--- src/rtl/alu_arb_pkg.sv ---
// Shared types and constants for the ALU round-robin arbiter.
package alu_arb_pkg;

    localparam int unsigned RES_W  = 16;
    localparam int unsigned OPND_W = 8;
    localparam int unsigned OP_W   = 4;

    localparam logic [3:0] OP_ADD = 4'd0;
    localparam logic [3:0] OP_SUB = 4'd1;
    localparam logic [3:0] OP_MUL = 4'd2;
    localparam logic [3:0] OP_DIV = 4'd3;
    localparam logic [3:0] OP_AND = 4'd4;
    localparam logic [3:0] OP_XOR = 4'd5;

    typedef enum logic [1:0] {
        IDLE,
        EXEC,
        CAPT,
        RESP
    } state_t;

    // (base + off) mod n, valid for base < n and off <= n.
    function automatic logic [31:0] wrap_add(logic [31:0] base, logic [31:0] off,
                                             logic [31:0] n);
        logic [31:0] s;
        s = base + off;
        return (s >= n) ? (s - n) : s;
    endfunction

endpackage

--- src/rtl/alu_rr_picker.sv ---
// Combinational round-robin picker: first valid index at or after ptr, wrapping.
module alu_rr_picker
    import alu_arb_pkg::*;
#(
    parameter int unsigned NUM_REQ = 4,
    parameter int unsigned ID_W    = $clog2(NUM_REQ)
) (
    input  logic [NUM_REQ-1:0] valid,
    input  logic [ID_W-1:0]    ptr,
    output logic [NUM_REQ-1:0] grant,
    output logic [ID_W-1:0]    idx,
    output logic               any
);

    logic [31:0]     cand;
    logic [ID_W-1:0] cand_idx;

    // Scan from the pointer upwards; the first hit wins and later hits are ignored.
    always_comb begin
        grant    = '0;
        idx      = '0;
        any      = 1'b0;
        cand     = '0;
        cand_idx = '0;
        for (int off = 0; off < int'(NUM_REQ); off++) begin
            cand     = wrap_add(32'(ptr), 32'(off), 32'(NUM_REQ));
            cand_idx = ID_W'(cand);
            if (!any && valid[cand_idx]) begin
                any             = 1'b1;
                grant[cand_idx] = 1'b1;
                idx             = cand_idx;
            end
        end
    end

endmodule

--- src/rtl/alu_rr_arbiter.sv ---
// Round-robin arbiter sharing one registered 8-bit ALU between NUM_REQ requesters.
// One op in flight at a time: IDLE (grant/accept) -> EXEC -> CAPT -> RESP.
// Optional build macro ALU_ARB_STATS_EN adds per-requester 16-bit grant counters
// on output stat_grant_cnt.
module alu_rr_arbiter
    import alu_arb_pkg::*;
#(
    parameter int unsigned NUM_REQ = 4,
    parameter int unsigned ID_W    = $clog2(NUM_REQ)
) (
    input  logic                      CLk,
    input  logic                      Reset,
    input  logic [NUM_REQ-1:0]        req_valid,
    output logic [NUM_REQ-1:0]        req_ready,
    input  logic [NUM_REQ*OPND_W-1:0] req_a,
    input  logic [NUM_REQ*OPND_W-1:0] req_b,
    input  logic [NUM_REQ*OP_W-1:0]   req_op,
    input  logic [NUM_REQ-1:0]        req_cin,
    output logic [OPND_W-1:0]         alu_a,
    output logic [OPND_W-1:0]         alu_b,
    output logic [OP_W-1:0]           alu_op,
    output logic                      alu_cin,
    input  logic [RES_W-1:0]          alu_result,
    input  logic                      alu_cout,
    input  logic                      alu_zflag,
    output logic                      rsp_valid,
    input  logic                      rsp_ready,
    output logic [ID_W-1:0]           rsp_id,
    output logic [RES_W-1:0]          rsp_result,
    output logic                      rsp_cout,
    output logic                      rsp_zflag
`ifdef ALU_ARB_STATS_EN
    ,
    output logic [NUM_REQ*16-1:0]     stat_grant_cnt
`endif
);

    state_t              state_q;
    logic [ID_W-1:0]     ptr_q;
    logic [ID_W-1:0]     id_q;
    logic [OPND_W-1:0]   a_q;
    logic [OPND_W-1:0]   b_q;
    logic [OP_W-1:0]     op_q;
    logic                cin_q;

    logic [NUM_REQ-1:0]  grant;
    logic [ID_W-1:0]     grant_idx;
    logic                grant_any;
    logic                accept;

    logic [OPND_W-1:0]   sel_a;
    logic [OPND_W-1:0]   sel_b;
    logic [OP_W-1:0]     sel_op;
    logic                sel_cin;

    alu_rr_picker #(
        .NUM_REQ (NUM_REQ),
        .ID_W    (ID_W)
    ) u_picker (
        .valid (req_valid),
        .ptr   (ptr_q),
        .grant (grant),
        .idx   (grant_idx),
        .any   (grant_any)
    );

    // Ready is offered only while idle; held low during reset so outputs read 0.
    always_comb begin
        req_ready = '0;
        if (state_q == IDLE && !Reset && grant_any) begin
            req_ready = grant;
        end
    end

    assign accept = |(req_valid & req_ready);

    // Operand mux for the granted requester.
    always_comb begin
        sel_a   = req_a[grant_idx*OPND_W +: OPND_W];
        sel_b   = req_b[grant_idx*OPND_W +: OPND_W];
        sel_op  = req_op[grant_idx*OP_W +: OP_W];
        sel_cin = req_cin[grant_idx];
    end

    // ALU inputs come straight from the latched op, so they hold between ops.
    assign alu_a   = a_q;
    assign alu_b   = b_q;
    assign alu_op  = op_q;
    assign alu_cin = cin_q;

    // Main FSM with registered response outputs.
    always_ff @(posedge CLk) begin
        if (Reset) begin
            state_q    <= IDLE;
            ptr_q      <= '0;
            id_q       <= '0;
            a_q        <= '0;
            b_q        <= '0;
            op_q       <= '0;
            cin_q      <= 1'b0;
            rsp_valid  <= 1'b0;
            rsp_id     <= '0;
            rsp_result <= '0;
            rsp_cout   <= 1'b0;
            rsp_zflag  <= 1'b0;
        end else begin
            unique case (state_q)
                IDLE: begin
                    if (accept) begin
                        a_q     <= sel_a;
                        b_q     <= sel_b;
                        op_q    <= sel_op;
                        cin_q   <= sel_cin;
                        id_q    <= grant_idx;
                        ptr_q   <= ID_W'(wrap_add(32'(grant_idx), 32'd1, 32'(NUM_REQ)));
                        state_q <= EXEC;
                    end
                end
                EXEC: begin
                    // ALU samples the held operands at the end of this cycle.
                    state_q <= CAPT;
                end
                CAPT: begin
                    rsp_result <= alu_result;
                    rsp_zflag  <= alu_zflag;
                    // Carry is only meaningful for addition.
                    rsp_cout   <= (op_q == OP_ADD) ? alu_cout : 1'b0;
                    rsp_id     <= id_q;
                    rsp_valid  <= 1'b1;
                    state_q    <= RESP;
                end
                RESP: begin
                    if (rsp_ready) begin
                        rsp_valid <= 1'b0;
                        state_q   <= IDLE;
                    end
                end
                default: begin
                    state_q <= IDLE;
                end
            endcase
        end
    end

`ifdef ALU_ARB_STATS_EN
    logic [NUM_REQ-1:0][15:0] grant_cnt_q;

    // Per-requester wrapping count of accepted ops.
    always_ff @(posedge CLk) begin
        if (Reset) begin
            grant_cnt_q <= '0;
        end else if (state_q == IDLE && accept) begin
            grant_cnt_q[grant_idx] <= grant_cnt_q[grant_idx] + 16'd1;
        end
    end

    assign stat_grant_cnt = grant_cnt_q;
`endif

endmodule
--- config.mk ---
export PLATFORM = asap7
export DESIGN_NAME = alu_rr_arbiter
export DESIGN_NICKNAME = d
export VERILOG_FILES = /design/src/rtl/alu_arb_pkg.sv /design/src/rtl/alu_rr_picker.sv /design/src/rtl/alu_rr_arbiter.sv
export SDC_FILE = /design/constraint.sdc
export NUM_CORES = 1
export LEC_CHECK = 0
export BUFFER_PORTS_ARGS = -buffer_cell BUFx3_ASAP7_75t_R
export CORE_AREA = 1 1 10.1 10.3
export CORNER = BC
export DETAILED_ROUTE_END_ITERATION = 10
export DIE_AREA = 0 0 11.1 11.3
export PLACE_DENSITY = 0.8
export SYNTH_ARGS = -nofsm -noshare
export SYNTH_HDL_FRONTEND = slang
export SYNTH_SLANG_ARGS = --single-unit
--- constraint.sdc ---
# times in ps, capacitances in fF
create_clock -name CLk -period 375 [get_ports CLk]
set_input_delay 37.5 -clock CLk [delete_from_list [all_inputs] [get_ports CLk]]
set_output_delay 37.5 -clock CLk [all_outputs]
set_load 2 [all_outputs]
==> run_results.csv, run 1 <==
group,metric,value,unit
logic_synthesis,yosysSeqAreaShare,0.347,
layout,finish.utilization,0.656,
critical_path,crit_path_end_kind,"register",
route,drt-initial-drc-count,83,
critical_path,arrival,307,ps
route,ant_nets,0,
route,drc,0,
layout,finalNetCount,591,
layout,final_common_cell,"BUFx3",
logic_synthesis,synth_top_area_frac,0.347,
layout,layout-drive-gt1-share,0.569,
power_and_ir_drop,power_density,10300,nW/um^2
sta,slew_viol_final,0,
grt,grt_usage,0.0987,
placement,place_hpwl,793,um
sta,setup_viol,0,
sta,fin_crit,266,ps
critical_path,r2r_slack,109,ps
clock_network,clkSinkCount,48,
power_and_ir_drop,power,0.000561,W
sta,hold_slack,2.51,ps
logic_synthesis,syn_nets,454,
logic_synthesis,syn_inst,345,
logic_synthesis,yosys.area.top_type,"DFFHQNx1",
logic_synthesis,synth_area_leaders,"DFFHQNx1, AND2x2, AO21x1, AO221x1, OA211x2",
power_and_ir_drop,internal_power,0.000385,W
sta,worst_pin_slew,118,ps
critical_path,worstPathRequired,416,ps
logic_synthesis,ys.flop_type,"DFFHQNx1",
route,first_pass_iters,4,
layout,fin_area,54.6,sq um
grt,grt_max_degree,44,
critical_path,crit_fanout,29,
layout,layout_common_cells,"BUFx3, AND2x2, AO21x1, INVx1, DFFHQNx1",
clock_network,clock_path_buffers,2,
grt,grt_pass1_wl,1.60,mm
clock_network,htree_levels,2,
job,maxCapViolations,0,
placement,io_buffers,154,
critical_path,slowest_stage,"DFFHQNx1",
layout,seq_area,14.0,sq um
grt,grt_pass1_vias,3512,
clock_network,clk_latency,42,ps
critical_path,cpPeakStageDelay,67,ps
floorplanning,core_area,83.3,sq um
route,wl_m2,356,um
clock_network,cts_tree,"built",
clock_network,cts_resized,0,
placement,gp_congestion,0.547,
power_and_ir_drop,worst_ir_drop_vdd,2.65,mV
worst_hold_path,hold_path_class,"in -> reg",
route,vias_per_cell,6.44,
power_and_ir_drop,p_leak,36.3,nW
sta,skew,3.75,ps
grt,gr-total-overflow,0,
sta,tns,0,ps
clock_network,cts_inserted_buffers,5,
logic_synthesis,synth_area,40.3,sq um
run_status,outcome,"completed",
sta,finalCritPeriodShare,0.708,
worst_hold_path,whs_path_depth,2,
layout,multi_input_area,21.9,sq um
critical_path,crit_family,"compound AO/OA/AOI/OAI gates",
route,drt_wl_total,1.01,mm
critical_path,crit_buf_inv,2,
power_and_ir_drop,power.clock.fraction,0.157,
clock_network,path_clk_slew,33,ps
power_and_ir_drop,p_sw,0.000175,W
power_and_ir_drop,power.share.switching,0.312,
route,vias,3551,
power_and_ir_drop,p_comb_frac,0.413,
logic_synthesis,synth-seq-cells,48,
floorplanning,rows,34,
floorplanning,die_x,11.1,um
logic_synthesis,yosysWarnings,1,
sta,rsz0062_at_grt,"no",
floorplanning,start_util,0.484,
floorplanning,die_h,11.3,um
layout,fillers,490,
clock_network,cts_setup_buffers,0,
critical_path,startpoint,"ptr_q[1]",
power_and_ir_drop,p_seq_frac,0.430,
sta,maxSlewHeadroom,0.633,
clock_network,cts_root_buf,"BUFx2",
placement,postPlaceCellArea,54.0,sq um
critical_path,endpoint,"alu_a[6]",
layout,areaGrowthSynthToFinish,35.5,%
critical_path,r2r_cells,7,
floorplanning,die_area,125,sq um
layout,antenna_cells,0,
logic_synthesis,netlist-cell-type-count,26,
sta,fmax,3.77,GHz
logic_synthesis,async_flop_share,0,
critical_path,worstReg2RegStart,"ptr_q[1]",
sta,hold_viol_final,0,
critical_path,path_class,"reg -> reg",
route,wl_per_cell,1.83,um
critical_path,start_kind,"register",
logic_synthesis,syn_avg_cell_area,0.117,sq um
floorplanning,io_pins,155,
clock_network,ctsHoldBuffers,0,
route,wl_m4,166,um
critical_path,worstPathCellList,"INVx2 > AO21x1 > AOI221x1 > BUFx6f > AND2x2 > OA21x2 > AO221x1",
critical_path,path_depth,7,
critical_path,reg2reg_to,"alu_a[6]",
route,wl_m3,425,um
[Yosys cell counts, drive strengths merged (4+ instances only)]
library cell	n
AND2	66
AND3	5
AO21	54
AO22	4
AO221	22
BUF	27
DFFHQN	48
INV	54
NOR2	6
OA21	20
OA211	22
OAI21	4
[worst reg2reg max path: stages, from the launching register on]
cell and delay [ps]:
DFFHQNx1 67, INVx2 23, AO21x1 19, AOI221x1 56, BUFx6f 39, AND2x2 25
OA21x2 16, AO221x1 21
[how the worst min path moves through the flow]
stage / startpoint / endpoint / slack, ps
after floorplan: id_q[0] / id_q[0] / 42
after global placement: id_q[1] / id_q[1] / 45
after detailed placement: id_q[0] / id_q[0] / 45
after CTS: Reset / rsp_valid / 1
after global routing: Reset / rsp_valid / 0.2
final: Reset / rsp_valid / 3
[metrics by stage]
step	std cells	setup WS, ps
6_report	551	109
3_5_place_dp	543	108
5_1_grt	551	99.1
2_1_floorplan	345	171
3_3_place_gp	543	113
4_1_cts	551	112
[sequential cells by signal (all words and copies together) (netlist names)]
name        cells
rsp_result     16
alu_a           8
alu_b           8
alu_op          4
id_q            2
ptr_q           2
rsp_id          2
state_q         2
alu_cin         1
rsp_cout        1
rsp_valid       1
rsp_zflag       1
[area by class of cell]
| cell class | instances | area share |
|---|---|---|
| Clock inverter | 3 | 0.00401 |
| Sequential cell | 48 | 0.256 |
| Clock buffer | 5 | 0.00668 |
| Timing Repair Buffer | 157 | 0.253 |
| Multi-Input combinational cell | 216 | 0.401 |
| Tap cell | 68 | 0.0363 |
| Inverter | 54 | 0.0435 |
[cells by family after synthesis]
family | synth area share
AO/OA/AOI/OAI | 0.355
AND/OR/NAND/NOR | 0.187
flip-flops | 0.347
buffers and inverters | 0.110
[power groups by stage]
stage	combinational, W	sequential, W	clock (W)
6_report	0.000231	0.000241	0.0000882
5_1_grt	0.000242	0.000242	0.0000948
4_1_cts	0.000232	0.000241	0.0000900
3_5_place_dp	0.000232	0.000249	0
3_3_place_gp	0.000230	0.000248	0
2_1_floorplan	0.000161	0.000245	0
[routing by layer]
layer | GRT usage | vias to the layer above | part of all wire
M3 | 0.181 | 256 | 0.42
M5 | 0.0355 | 0 | 0.058
M1 | - | 1447 | -
M4 | 0.0743 | 67 | 0.17
M6 | 0 | 0 | 0
M2 | 0.198 | 1781 | 0.35
M7 | 0 | - | 0
(Power assumes the default switching activity.)
==> run 2, diff against run 1 <==
CORE_AREA = 1 1 10.8 11   (was 1 1 10.1 10.3)
DIE_AREA = 0 0 11.8 12   (was 0 0 11.1 11.3)
PLACE_DENSITY = 0.73   (was 0.8)
clock period = 220 ps   (was 375 ps; I/O delays follow)
==> run 2 against run 1 <==
Against the previous run: critical path type is now reg -> out; worst setup slack got worse by 100 ps; highest routed layer unchanged; non-clock buffer count up 33; clock power increased by 100%; largest cell class unchanged; via count is 1.3% higher; die area increased by 13%; hold slack better by 1.8 ps; flip-flop and latch count did not move; clock skew increased by 0.088 ps.
==> run_results.csv, run 2 (synthesis gave the netlist of run 1 again) <==
group,metric,value,unit
run_status,outcome,"completed",
power_and_ir_drop,power,0.00101,W
critical_path,start_kind,"register",
grt,grt_pass1_wl,1.68,mm
sta,fin_crit,214,ps
route,drt-initial-drc-count,157,
power_and_ir_drop,power_density,17500,nW/um^2
placement,place_hpwl,834,um
worst_hold_path,whs_path_depth,3,
clock_network,clock_path_buffers,2,
critical_path,r2r_slack,14,ps
layout,stdcell_count,588,
layout,finalNetCount,624,
clock_network,path_clk_slew,31,ps
clock_network,cts_tree,"built",
grt,grt_usage,0.0899,
worst_hold_path,hold_path_class,"in -> reg",
layout,largest_register_ffs,16,
floorplanning,io_pins,155,
layout,antenna_cells,0,
sta,slew_viol_final,0,
route,first_pass_iters,4,
power_and_ir_drop,p_leak,38.6,nW
placement,placed_cells,560,
layout,layout-drive-gt1-share,0.597,
clock_network,clkSinkCount,48,
clock_network,clk_latency,41,ps
grt,grt_pass1_vias,3619,
critical_path,crit_fanout,6,
sta,tns,0,ps
sta,worst_pin_slew,101,ps
sta,fmax,4.67,GHz
power_and_ir_drop,worst_ir_drop_vdd,4.75,mV
layout,finish.utilization,0.607,
layout,layout_common_cells,"BUFx3, AND2x2, AO21x1, INVx1, DFFHQNx1",
layout,areaGrowthSynthToFinish,43.2,%
grt,gr-total-overflow,0,
route,wl_per_cell,1.77,um
sta,finalCritPeriodShare,0.973,
layout,final_common_cell,"BUFx3",
sta,rsz0062_at_grt,"no",
clock_network,cts_resized,0,
route,vias_per_cell,6.12,
floorplanning,rows,36,
critical_path,r2r_cells,7,
sta,maxSlewHeadroom,0.685,
grt,grt_max_degree,39,
clock_network,cts_inserted_buffers,5,
placement,postPlaceCellArea,55.5,sq um
placement,io_buffers,154,
clock_network,cts_root_buf,"BUFx2",
floorplanning,die_h,12,um
layout,fillers,564,
critical_path,arrival,192,ps
job,maxCapViolations,0,
floorplanning,die_x,11.8,um
route,ant_nets,0,
floorplanning,die_area,142,sq um
floorplanning,start_util,0.424,
sta,skew,3.84,ps
route,drt_wl_total,1.04,mm
clock_network,htree_levels,2,
floorplanning,core_area,95.0,sq um
critical_path,crit_path_end_kind,"primary output",
sta,setup_viol,0,
placement,gp_congestion,0.542,
route,drc,0,
layout,fin_area,57.7,sq um
route,vias,3598,
layout,regMostFlops,"rsp_result",
sta,hold_viol_final,0,
clock_network,cts_setup_buffers,0,
critical_path,worstPathRequired,198,ps
critical_path,path_class,"reg -> out",
==> run 2: cell count changes in the layout (fill, tap and decap cells not counted) <==
cell,change
BUFx2,+21
BUFx3,+9
BUFx6f,+4
INVx3,-2
BUFx12,+1
==> run 2: path summary, 6_finish.rpt <==
check / endpoint / startpoint
worst max register to register: alu_a[4] / ptr_q[1]
worst max-delay path: req_ready[3] / state_q[1]
worst min-delay path: ptr_q[1] / Reset
worst min register to register: id_q[0] / id_q[0]
==> run 2: area by class of cell <==
type | count | area, sq um | area share
multi-input combinational | 216 | 21.9 | 0.379
sequential | 48 | 14.0 | 0.243
inverter | 54 | 2.38 | 0.0412
tap | 72 | 2.10 | 0.0364
timing repair buffer | 190 | 16.6 | 0.288
clock inverter | 1 | 0.0729 | 0.00126
clock buffer | 7 | 0.671 | 0.0116
==> run 2: layer usage <==
| metal | up-vias | wire length, um | global-route usage |
|---|---|---|---|
| M4 | 60 | 193 | 0.0718 |
| M3 | 266 | 439 | 0.160 |
| M2 | 1759 | 343 | 0.180 |
| M6 | 0 | 0 | 0 |
| M1 | 1513 | - | - |
| M5 | 0 | 65 | 0.0362 |
| M7 | - | 0 | 0 |
==> run 2: metrics by stage <==
stage | setup slack, ps | hold slack [ps]
detailed placement | 17.3 | 35.2
floorplan | 16.1 | 31.5
CTS | 5.96 | 3.32
global placement | 19.7 | 34.8
finish | 5.86 | 4.27
global route | 0.00618 | 2.23
==> run 2: repair_timing <==
action                                 CTS  global route
setup endpoints to repair                0             0
hold buffers                            20             0
endpoints found under the hold margin   19             0
==> run 2: worst max-delay path, stage by stage (launching register included) <==
cell	delay, ps
DFFHQNx1	48
AND3x1	30
AND2x2	20
BUFx3	16
AND4x1	22
BUFx3	14
==> run 2: power breakdown <==
| group | switching [W] | internal [W] | leakage (nW) |
|---|---|---|---|
| logic | 0.000177 | 0.000245 | 30.3 |
| registers | 0.0000162 | 0.000392 | 7.80 |
| clock network | 0.000108 | 0.0000704 | 0.538 |
